==> config.mk <==
export PLATFORM = ihp-sg13g2
export DESIGN_NAME = pc_unit
export DESIGN_NICKNAME = d
export VERILOG_FILES = /design/src/rtl/pc_unit.sv
export SDC_FILE = /design/constraint.sdc
export NUM_CORES = 1
export LEC_CHECK = 0
export ABC_AREA = 1
export ABC_CLOCK_PERIOD_IN_PS = 2720
export BUFFER_PORTS_ARGS = -buffer_cell sg13g2_buf_2
export CAP_MARGIN = 30
export CORE_AREA = 25 25 88 91
export DETAILED_ROUTE_END_ITERATION = 8
export DIE_AREA = 0 0 113 116
export HOLD_SLACK_MARGIN = 0.08
export PLACE_DENSITY = 0.63
export SYNTH_ARGS = -nofsm -noshare
export SYNTH_HDL_FRONTEND = slang
export SYNTH_SLANG_ARGS = --single-unit
export TNS_END_PERCENT = 20
==> constraint.sdc <==
create_clock -name clk -period 2.72 [get_ports clk]
set_clock_uncertainty 0.2 [all_clocks]
set_input_delay 0.136 -clock clk [delete_from_list [all_inputs] [get_ports clk]]
set_output_delay 0.136 -clock clk [all_outputs]
set_load 0.02 [all_outputs]
==> src/rtl/pc_unit.sv <==
// pc_unit: program counter with EXC > STALL > SEL priority and an optional return-address stack.
// Build option: define PC_UNIT_RAS_EN to include the circular return-address stack.
module pc_unit #(
  parameter int                ADDR_W    = 8,
  parameter int                RAS_DEPTH = 4,
  parameter logic [ADDR_W-1:0] RESET_VEC = '0,
  parameter logic [ADDR_W-1:0] EXC_VEC   = '1
) (
  input  logic              clk,
  input  logic              rst,
  input  logic              STALL,
  input  logic              EXC,
  input  logic [2:0]        SEL,
  input  logic [ADDR_W-1:0] BRANCH_ADDR,
  input  logic [ADDR_W-1:0] JUMP_ADDR,
  output logic [ADDR_W-1:0] O_inst_addr,
  output logic              RAS_EMPTY,
  output logic              RAS_FULL,
  output logic              RAS_OVF,
  output logic              RAS_UNF
);

  localparam logic [2:0] SEL_SEQ    = 3'd0;
  localparam logic [2:0] SEL_BRANCH = 3'd1;
  localparam logic [2:0] SEL_JUMP   = 3'd2;
  localparam logic [2:0] SEL_CALL   = 3'd3;
  localparam logic [2:0] SEL_RET    = 3'd4;

  generate
    if (RAS_DEPTH < 2 || (RAS_DEPTH & (RAS_DEPTH - 1)) != 0) begin : g_bad_ras_depth
      $error("pc_unit: RAS_DEPTH must be a power of two and at least 2");
    end
  endgenerate

  logic [ADDR_W-1:0] pc_reg;
  logic [ADDR_W-1:0] pc_next;
  logic [ADDR_W-1:0] pc_inc;

  assign pc_inc      = pc_reg + ADDR_W'(1);
  assign O_inst_addr = pc_reg;

`ifdef PC_UNIT_RAS_EN
  localparam int             PTR_W    = $clog2(RAS_DEPTH);
  localparam logic [PTR_W:0] CNT_FULL = (PTR_W + 1)'(RAS_DEPTH);

  logic [ADDR_W-1:0] ras_mem [RAS_DEPTH];
  logic [PTR_W-1:0]  ptr_reg;
  logic [PTR_W-1:0]  top_idx;
  logic [PTR_W:0]    cnt_reg;
  logic              ovf_reg;
  logic              unf_reg;
  logic              push;
  logic              pop;
  logic              unf_set;

  // ptr_reg is the next free slot; when full it also points at the oldest entry
  assign top_idx = ptr_reg - PTR_W'(1);

  generate
    for (genvar gi = 0; gi < RAS_DEPTH; gi++) begin : g_ras_entry
      logic [ADDR_W-1:0] entry_reg;
      always_ff @(posedge clk) begin
        if (push && !rst && ptr_reg == PTR_W'(gi)) begin
          entry_reg <= pc_inc;
        end
      end
      assign ras_mem[gi] = entry_reg;
    end
  endgenerate

  always_ff @(posedge clk or posedge rst) begin
    if (rst) begin
      ptr_reg <= '0;
      cnt_reg <= '0;
      ovf_reg <= 1'b0;
      unf_reg <= 1'b0;
    end else begin
      if (push) begin
        ptr_reg <= ptr_reg + PTR_W'(1);
        if (cnt_reg == CNT_FULL) begin
          ovf_reg <= 1'b1;
        end else begin
          cnt_reg <= cnt_reg + (PTR_W + 1)'(1);
        end
      end else if (pop) begin
        ptr_reg <= top_idx;
        cnt_reg <= cnt_reg - (PTR_W + 1)'(1);
      end
      if (unf_set) begin
        unf_reg <= 1'b1;
      end
    end
  end

  assign RAS_EMPTY = (cnt_reg == '0);
  assign RAS_FULL  = (cnt_reg == CNT_FULL);
  assign RAS_OVF   = ovf_reg;
  assign RAS_UNF   = unf_reg;
`else
  assign RAS_EMPTY = 1'b1;
  assign RAS_FULL  = 1'b0;
  assign RAS_OVF   = 1'b0;
  assign RAS_UNF   = 1'b0;
`endif

  always_comb begin
    pc_next = pc_reg;
`ifdef PC_UNIT_RAS_EN
    push    = 1'b0;
    pop     = 1'b0;
    unf_set = 1'b0;
`endif
    if (EXC) begin
      pc_next = EXC_VEC;
    end else if (!STALL) begin
      case (SEL)
        SEL_SEQ:    pc_next = pc_inc;
        SEL_BRANCH: pc_next = BRANCH_ADDR;
        SEL_JUMP:   pc_next = JUMP_ADDR;
        SEL_CALL: begin
          pc_next = JUMP_ADDR;
`ifdef PC_UNIT_RAS_EN
          push    = 1'b1;
`endif
        end
        SEL_RET: begin
`ifdef PC_UNIT_RAS_EN
          if (cnt_reg != '0) begin
            pc_next = ras_mem[top_idx];
            pop     = 1'b1;
          end else begin
            pc_next = pc_inc;
            unf_set = 1'b1;
          end
`else
          pc_next = pc_inc;
`endif
        end
        default:    pc_next = pc_reg;
      endcase
    end
  end

  always_ff @(posedge clk or posedge rst) begin
    if (rst) begin
      pc_reg <= RESET_VEC;
    end else begin
      pc_reg <= pc_next;
    end
  end

endmodule

==> results.md, run 1 <==
* GRT overflow at 0
* Antenna viol nets, final at 0
* Initial Util at around a quarter
* Final instance area at 0.00154 mm^2
* Area contributors post-synth: dfrbpq_1 (37%), a221oi_1 (8.3%), inv_1 (8.3%), nand2_1 (6.9%), a22oi_1 (6.2%)
* Final Cycle Share at between 50% and 60%
* Dpl hpwl at approximately 2500 um
* Synth Cell Area at ~0.0011 mm^2
* Port Buffers at 30
* Core ar. at roughly 0.004 mm^2
* Cell depth of the worst flop-to-flop path at 6
* Final setup viols at 0
* Post-synth top area cell: dfrbpq_1
* Ys Warns at 1
* Maxcap violations at 0
* Share of layout cells above drive strength 1 at 28.9%
* Tmin final at ~1600 ps
* DRT Metal2 WL at ~1700 um
* Routed WL at 3180 um
* Clock tree buffer depth at 2
* Largest net degree at the start of global routing at 9
* Rows at 17
* Top-area cell type share of the netlist area at roughly 37%
* CTS clk-pin slew, worst paths at approximately 50 ps
* Area Overhead vs Synth at 46.4%
* Worst hold path class: primary input to flop
* Max-fanout violation count at 0
* Final Hold Violating Endpoints at 0
* Worst EP arrival at around 1400 ps
* #FFs+latches synth at 8
* # Taps at 0
* R2R Path End: O_inst_addr[7]$_DFFE_PP0P_
* Clock sinks at 8
* Sequential-to-total area share from yosys stat at around 37%
* Leak Pwr at approximately 160 nW
* Drt pass-1 iters at 4
* Crit start category: primary input
* Outcome: finished clean
* Placer Congestion at roughly 0.54
* Clk Latency, worst-skew pair at roughly 150 ps
* Placement Cell Area at approximately 0.0013 mm^2
* Clock Tree Root: buf_2
* # DRC at 0
* Routed length on Metal4 at ~88 um
* RSZ-0062 raised after global routing: no
* Netlist cell types at 20
* Detailed-route wire length per cell at 24.9 um
* Max reg flops at 8
* Cell count after placement at about 110
* Max-slew violations at 0
* # fillers at roughly 270
* WS Path Type: primary input to flop
* Multi-input gate area at about 530 um^2
* Worst VDD drop at between 0.8 and 0.9 mV
* DRT iter0 DRCs at 54
* Syn Inst Count at 84
* Total Power at 0.310 mW
* Vias post-DR at roughly 710
* CP endpoint kind: flop
* CP Max Fanout at 5
* Required time worst endpoint at between 2000 and 3000 ps
* Chip width at ~110 um
* Die area at roughly 0.013 mm^2
* WHS Path Cells at 5
* Synth cell count leaders: inv_1 (16), nand2_1 (10), dfrbpq_1 (8)
* Slew @ Worst Pin at just under 300 ps
* Pwr/cell area at around 200 mW/mm^2
* Achievable Freq at 625 MHz
* Metal3 wire length at between 1000 and 1500 um
* Register area at 392 um^2
* Cell with the most instances after synthesis: inv_1
* Fin nets at around 150
* Top routing layer in use: Metal5
* TritonCTS Buffers at 3
* Predominant post-synthesis flop cell: dfrbpq_1
* TritonCTS clock tree: done
* Tot GR Track Use at under 10%
* IO Pins at 35
* Post-CTS sizing at 0
* First-pass GRT wire length at around 5000 um
* Setup total negative slack at 0 ps
* Average vias per placed instance at 5.57
* H-Tree Depth at 1
* Ant. Diodes at 0
* Reg-to-reg critical path startpoint: O_inst_addr[0]$_DFFE_PP0P_
* Syn_area_per_cell at between 10 and 15 um^2
* Vias in the first global route at between 700 and 800
* Layout Cells excl Fill at between 100 and 150
* Worst hold start: BRANCH_ADDR[2]
* Hold worst-path end: O_inst_addr[2]$_DFFE_PP0P_
* Die Ht at roughly 120 um
* Initial antenna violation count at 0
* Worst rel slew slack at between 80% and 90%
* Flop2flop setup slack at around 1400 ps
==> cell type report <==
type                            count  area share (%)
Clock buffer                        3            1.77
Inverter                           16            5.65
Multi-Input combinational cell     54            34.4
Sequential cell                     8            25.4
Tie cell                            4            1.88
Timing Repair Buffer               43            30.9
==> metrics by stage <==
step / worst slack (ps) / hold slack, ps / utilization, %
final: 1120 / 97.3 / 38.4
after global routing: 1100 / 105 / 38.4
after floorplan: 1540 / 74.8 / -
after global placement: 1480 / 123 / 32.9
after CTS: 1140 / 93.5 / 38.4
after detailed placement: 1480 / 133 / 32.9
==> timing repair <==
item	CTS	global route
setup buffers	0	0
hold buffers	12	0
endpoints found under the hold margin	7	0
==> layout by cell type, fill, tap and decap left out, types with 2 or more instances in the layout <==
cell type,Yosys,layout
nor2b_1,4,4
dfrbpq_1,8,8
a22oi_1,6,6
o21ai_1,4,4
tielo,1,3
nand3_1,7,7
a221oi_1,6,6
nand2_1,10,10
nor2_1,3,3
inv_1,16,16
nor3_2,2,2
dlygate4sd3_1,0,12
and2_1,3,3
nor3_1,2,2
a21oi_1,3,3
buf_2,0,33
==> metal layers <==
| metal | GRT usage, % | vias to the layer above |
|---|---|---|
| Metal1 | - | 375 |
| Metal2 | 8.54 | 316 |
| Metal5 | 0 | - |
| Metal4 | 0 | 2 |
| Metal3 | 5.66 | 20 |
==> worst max-delay path by stage <==
stage,endpoint,slack (ps),start,depth (start not counted)
2_1_floorplan,O_inst_addr[7]$_DFFE_PP0P_,1540,O_inst_addr[0]$_DFFE_PP0P_,6
3_3_place_gp,O_inst_addr[7]$_DFFE_PP0P_,1480,O_inst_addr[0]$_DFFE_PP0P_,6
3_5_place_dp,O_inst_addr[7]$_DFFE_PP0P_,1480,O_inst_addr[0]$_DFFE_PP0P_,6
4_1_cts,O_inst_addr[4]$_DFFE_PP0P_,1140,STALL,7
5_1_grt,O_inst_addr[4]$_DFFE_PP0P_,1100,STALL,7
6_report,O_inst_addr[4]$_DFFE_PP0P_,1120,STALL,7
==> cell families (layout without fill, tap and decap cells) <==
kind of cell | after synthesis | after routing | synth area share (%)
flops | 8 | 8 | 37.2
simple gates | 35 | 35 | 29.8
buf+inv | 20 | 62 | 11.0
compound gates | 19 | 19 | 20.5
other cells | 2 | 4 | 1.38
==> power breakdown <==
part | switching (mW) | total, mW | internal [mW]
registers | 0.00646 | 0.171 | 0.165
clock network | 0.0228 | 0.0447 | 0.0217
logic | 0.0510 | 0.0941 | 0.0431
total | 0.0802 | 0.310 | 0.229
==> worst max-delay path, stage by stage <==
cell and delay [ps]:
dlygate4sd3_1 360, buf_2 80, a21oi_1 100, nand2_1 160
a221oi_1 120, dlygate4sd3_1 410, a22oi_1 60
Power figures use the tool's default switching activity.
==> inputs of run 2 (changes only) <==
Settings changed: ABC_CLOCK_PERIOD_IN_PS 2720 to 1400, PLACE_DENSITY 0.63 to 0.65.
Clock period 2.72 ns to 1.4 ns, I/O delays scaled along.
==> run 2 against run 1 <==
Effect of this change:
- cell count increased by 5.5%
- die area unchanged
- final area increased by 7.3%
- sequential power increased by 94%
- global-route usage decreased by 0.055 points
- via count increased by 2.5%
- worst hold slack improved by 14 ps
- first-iteration DRC count decreased by 28%
- setup slack got worse by 1100 ps
- sequential share of layout area decreased by 1.7 points
- largest cell class is now non-clock buffers
- largest power group unchanged
- highest routed layer is now Metal4
==> results.md, run 2 (synthesized netlist as in run 1, its figures left out) <==
* Slowest Stage Delay on Critical Path at approximately 410 ps
* TritonCTS clock tree: done
* Core ar. at ~0.0040 mm^2
* Commonest cells after routing, fill and taps aside: buf_2 (33), dlygate4sd3_1 (18), inv_1 (16), nand2_1 (9), dfrbpq_1 (8)
* Initial Util at about a quarter
* Sw Share at about 26%
* Chip width at roughly 110 um
* Share of layout cells above drive strength 1 at between 20 and 30%
* Outcome: finished clean
* Routed WL at roughly 3200 um
* Fin nets at 160
* Crit start category: primary input
* First-pass GRT wire length at a little under 5000 um
* Setup total negative slack at 0 ps
* H-Tree Depth at 1
* Die area at roughly 0.013 mm^2
* Ant. Diodes at 0
* Slowest CP cell: dlygate4sd3_1
* Leak Pwr at approximately 160 nW
* Antenna viol nets, final at 0
* # Taps at 0
* Worst hold path class: primary input to asynchronous set/reset pin
* Vias in the first global route at 741
* CTS clk-pin slew, worst paths at 50 ps
* Final Cycle Share at between 90% and 100%
* Cell count after placement at 114
* Clock sinks at 8
* Port Buffers at 30
* Clock network fraction of total power at between 10% and 20%
* Maxcap violations at 0
* Achievable Freq at approximately 740 MHz
* Max reg flops at 8
* CP Max Fanout at 1
* Commonest non-fill, non-tap cell in the layout: buf_2
* Final Hold Violating Endpoints at 0
* IO Pins at 35
* Layout Cells excl Fill at roughly 140
* Crit-path cells: dlygate4sd3_1, buf_2, a221oi_1, dlygate4sd3_1, nand2_1, nand2_1, o21ai_1
* Worst rel slew slack at roughly nine tenths
* GRT overflow at 0
* Place WS at roughly 260 ps
* Flop2flop setup slack at ~240 ps
* NetSw at about 0.16 mW
* Final setup viols at 0
* Max-fanout violation count at 0
* RSZ-0062 raised after global routing: no
* Largest net degree at the start of global routing at 9
* Initial antenna violation count at 0
* Metal3 wire length at roughly 1400 um
* TritonCTS Buffers at 3
* Worst VDD drop at 1.32 mV
* Placer Congestion at between 0.5 and 0.6
* Routed length on Metal4 at around 62 um
* DRT Metal2 WL at between 1500 and 2000 um
* Detailed-route wire length per cell at about 24 um
* Tmin final at around 1300 ps
* Tot GR Track Use at 3.43%
* Required time worst endpoint at ~1200 ps
* Register area at between 300 and 400 um^2
* Clk Latency, worst-skew pair at about 150 ps
* Multi-input gate area at around 540 um^2
* Dpl hpwl at around 2500 um
* Vias post-DR at 731
* Clock tree buffer depth at 2
* CP endpoint kind: flop
* Area Overhead vs Synth at 57.1%
* Average vias per placed instance at 5.41
* # fillers at 259
* Worst EP arrival at about 1200 ps
* DRT iter0 DRCs at 39
* Rows at 17
* # DRC at 0
* Clock Tree Root: buf_2
* Part of the power in registers at between 50% and 60%
* Gate power share at between 30% and 40%
* Max-slew violations at 0
* WS Path Type: primary input to flop
* Die Ht at about 120 um
* Drt pass-1 iters at 4
* Internal at about 0.46 mW
* Crit path setup slack, layout at between 50 and 60 ps
* Slew @ Worst Pin at 234 ps
* Pwr/cell area at about 370 mW/mm^2
[run 2: changes by cell type in the layout (fill, tap and decap cells not counted)]
cell | before | now
dlygate4sd3_1 | 12 | 18
nor2b_2 | 0 | 1
nor2b_1 | 4 | 3
buf_1 | 1 | 2
nand2_1 | 10 | 9
nand2_2 | 1 | 2
[run 2: power groups by stage]
stage          registers, mW  logic [mW]  clock network, mW
2_1_floorplan          0.348      0.0837                  0
3_3_place_gp           0.335       0.155                  0
3_5_place_dp           0.335       0.157                  0
4_1_cts                0.332       0.190             0.0944
5_1_grt                0.334       0.213              0.104
6_report               0.332       0.195             0.0896
[run 2: layout make-up]
class	instances	area share (%)
Clock buffer	3	1.65
Timing Repair Buffer	50	35.1
Multi-Input combinational cell	54	32.5
Sequential cell	8	23.7
Inverter	16	5.27
Tie cell	4	1.76
[run 2: repair_timing]
action / CTS / global route
gates resized for setup: 0 / 2
setup buffers: 0 / 0
endpoints found under the hold margin: 8 / 0
hold buffers: 18 / 0
endpoints found under the setup margin: 0 / 2
[run 2: worst paths after layout]
path | start | end | depth (start not counted)
setup / recovery | BRANCH_ADDR[2] | O_inst_addr[2]$_DFFE_PP0P_ | 7
hold / removal | rst | O_inst_addr[1]$_DFFE_PP0P_ | 2
setup reg to reg | O_inst_addr[0]$_DFFE_PP0P_ | O_inst_addr[7]$_DFFE_PP0P_ | 6
hold reg to reg | O_inst_addr[7]$_DFFE_PP0P_ | O_inst_addr[7]$_DFFE_PP0P_ | 2
max in group asynchronous | rst | O_inst_addr[4]$_DFFE_PP0P_ | 2
min in group clk | STALL | O_inst_addr[4]$_DFFE_PP0P_ | 4
[run 2: through the flow]
stage	utilization [%]	instance area [um^2]	total power, mW	hold slack (ps)
global route	41.2	1650	0.652	117
finish	41.2	1650	0.616	111
global placement	33.0	1320	0.490	95.8
CTS	41.0	1650	0.616	87.1
detailed placement	33.0	1320	0.493	104
floorplan	-	1070	0.431	8.80
[run 2: worst max-delay path, delay by kind of cell]
family          cells  cell delay [ps]
simple gates        2               90
buf+inv             3              840
compound gates      2              180
[run 2: metal layers]
layer   vias to the layer above  part of all wire (%)  GRT usage, %
Metal5                        -                     0             0
Metal4                        0                   1.9             0
Metal3                       12                    44          5.15
Metal2                      330                    54          8.93
Metal1                      389                     -             -
==> inputs of run 3 (changes only) <==
Settings changed: HOLD_SLACK_MARGIN 0.08 to 0.15.
==> run 3 against run 2 <==
Effect of this change:
- sequential power about the same
- critical path depth up 2
- largest cell class unchanged
- sequential share of layout area down 1.3 points
- worst hold slack better by 41 ps
- critical path type unchanged
- final area up 5.6%
- cell count up 5.2%
==> results.md, run 3 (synthesized netlist as in run 1, its figures left out) <==
* Core ar. at between 0.004 and 0.005 mm^2
* # DRC at 0
* Achievable Freq at about 730 MHz
* Detailed-route wire length per cell at 22.9 um
* Final setup viols at 0
* Final Hold Violating Endpoints at 0
* Max-fanout violation count at 0
* Vias post-DR at between 700 and 800
* First-pass GRT wire length at between 5000 and 6000 um
* Worst rel slew slack at 87.5%
* Chip width at approximately 110 um
* GR peak layer: Metal2
* Die Ht at ~120 um
* # fillers at between 200 and 300
* TritonCTS clock tree: done
* CP startpoint: SEL[2]
* RSZ-0062 raised after global routing: yes
* Initial antenna violation count at 0
* Placer Congestion at between 0.5 and 0.6
* WS Path Type: primary input to flop
* Minimum hold slack at 153 ps
* Capture point of the critical path: O_inst_addr[2]$_DFFE_PP0P_
* Crit start category: primary input
* Largest net degree at the start of global routing at 9
* H-Tree Depth at 1
* Flop2flop setup slack at about 210 ps
* Metal3 Track Usage GR at 5.40%
* Outcome: finished clean
* Max-slew violations at 0
* Area Overhead vs Synth at 65.9%
* Metal4 usage at 0%
* Slew @ Worst Pin at approximately 310 ps
* Tot GR Track Use at 3.51%
* Leak Pwr at ~150 nW
* Cell depth of the worst flop-to-flop path at 7
* DRT iter0 DRCs at 53
* Clk Latency, worst-skew pair at ~150 ps
* GRT overflow at 0
* Pwr/cell area at between 300 and 400 mW/mm^2
* CP endpoint kind: flop
* # Taps at 0
* Fin nets at ~170
* Vias in the first global route at 768
* IO Pins at 35
* Average vias per placed instance at between 5 and 6
* Required time worst endpoint at between 1000 and 1500 ps
* Dpl hpwl at about 2500 um
* Clock tree buffer depth at 2
* Die area at between 0.01 and 0.015 mm^2
* Reg-to-reg critical path startpoint: O_inst_addr[2]$_DFFE_PP0P_
* Antenna viol nets, final at 0
* Share of layout cells above drive strength 1 at between 20% and 30%
* Clock Tree Root: buf_2
* Commonest cells after routing, fill and taps aside: buf_2 (33), dlygate4sd3_1 (21), inv_1 (16), nand2_1 (10), dfrbpq_1 (8)
* Ant. Diodes at 0
* Total Power at 0.628 mW
* CTS clk-pin slew, worst paths at about 50 ps
* Tmin final at 1370 ps
* Drt pass-1 iters at 3
* Clock sinks at 8
* R2R Path End: O_inst_addr[2]$_DFFE_PP0P_
* Port Buffers at 30
* Worst hold path class: flop to flop
* Max reg flops at 8
* Final Cycle Share at 97.7%
* Routed WL at ~3300 um
* Final core utilization at between 40% and 50%
* Worst EP arrival at 1210 ps
* Commonest non-fill, non-tap cell in the layout: buf_2
* CP Max Fanout at 4
* Worst VDD drop at 4.63 mV
* TritonCTS Buffers at 3
* Maxcap violations at 0
* Rows at 17
* Initial Util at between 20% and 30%
* Metal2 global-route usage at 8.97%
run 3: power by group:
part           total [mW]  internal (mW)  switching, mW
logic               0.208          0.106          0.102
registers           0.331          0.320         0.0117
clock network      0.0886         0.0423         0.0462
total               0.628          0.468          0.159
run 3: routing by layer:
| metal | vias to the layer above | routed length [um] | share of wire [%] |
|---|---|---|---|
| Metal1 | 403 | - | - |
| Metal2 | 323 | 1770 | 54 |
| Metal3 | 5 | 1450 | 45 |
| Metal4 | 0 | 32 | 0.98 |
| Metal5 | - | 0 | 0 |
run 3: repair_timing:
action	CTS	global route
gates resized for setup	0	3
setup buffers	0	1
hold endpoints to repair	16	0
setup endpoints to repair	0	6
hold buffers	24	0
run 3: cell type report:
class,count,area [um^2],area share [%]
tie cells,4,29.0,1.66
multi-input cells,54,530,30.4
inverters,16,87.1,4.99
repair buffers,57,680,39.0
flip-flops and latches,8,392,22.5
clock buffers,3,27.2,1.56
run 3: critical path: stages:
cell	delay (ps)
buf_2	80
dlygate4sd3_1	390
inv_1	60
nand2_2	60
dlygate4sd3_1	390
nand3_1	40
nand2_1	50
nand2_1	40
o21ai_1	40
run 3: worst min-delay path by stage:
stage | depth (start not counted) | end | slack, ps | start
2_1_floorplan | 2 | O_inst_addr[1]$_DFFE_PP0P_ | 9 | EXC
3_3_place_gp | 3 | O_inst_addr[0]$_DFFE_PP0P_ | 100 | JUMP_ADDR[0]
3_5_place_dp | 3 | O_inst_addr[0]$_DFFE_PP0P_ | 100 | BRANCH_ADDR[0]
4_1_cts | 2 | O_inst_addr[6]$_DFFE_PP0P_ | 150 | O_inst_addr[6]$_DFFE_PP0P_
5_1_grt | 4 | O_inst_addr[0]$_DFFE_PP0P_ | 180 | JUMP_ADDR[0]
6_report | 2 | O_inst_addr[4]$_DFFE_PP0P_ | 150 | O_inst_addr[4]$_DFFE_PP0P_
run 3: metrics by stage:
stage	worst slack [ps]	instances	TNS, ps	cell area [um^2]
final	32.2	142	0	1750
after global routing	-23.6	142	-23.6	1750
after CTS	25.4	141	0	1740
after detailed placement	261	114	0	1320
after global placement	293	114	0	1320
after floorplan	216	86	0	1070
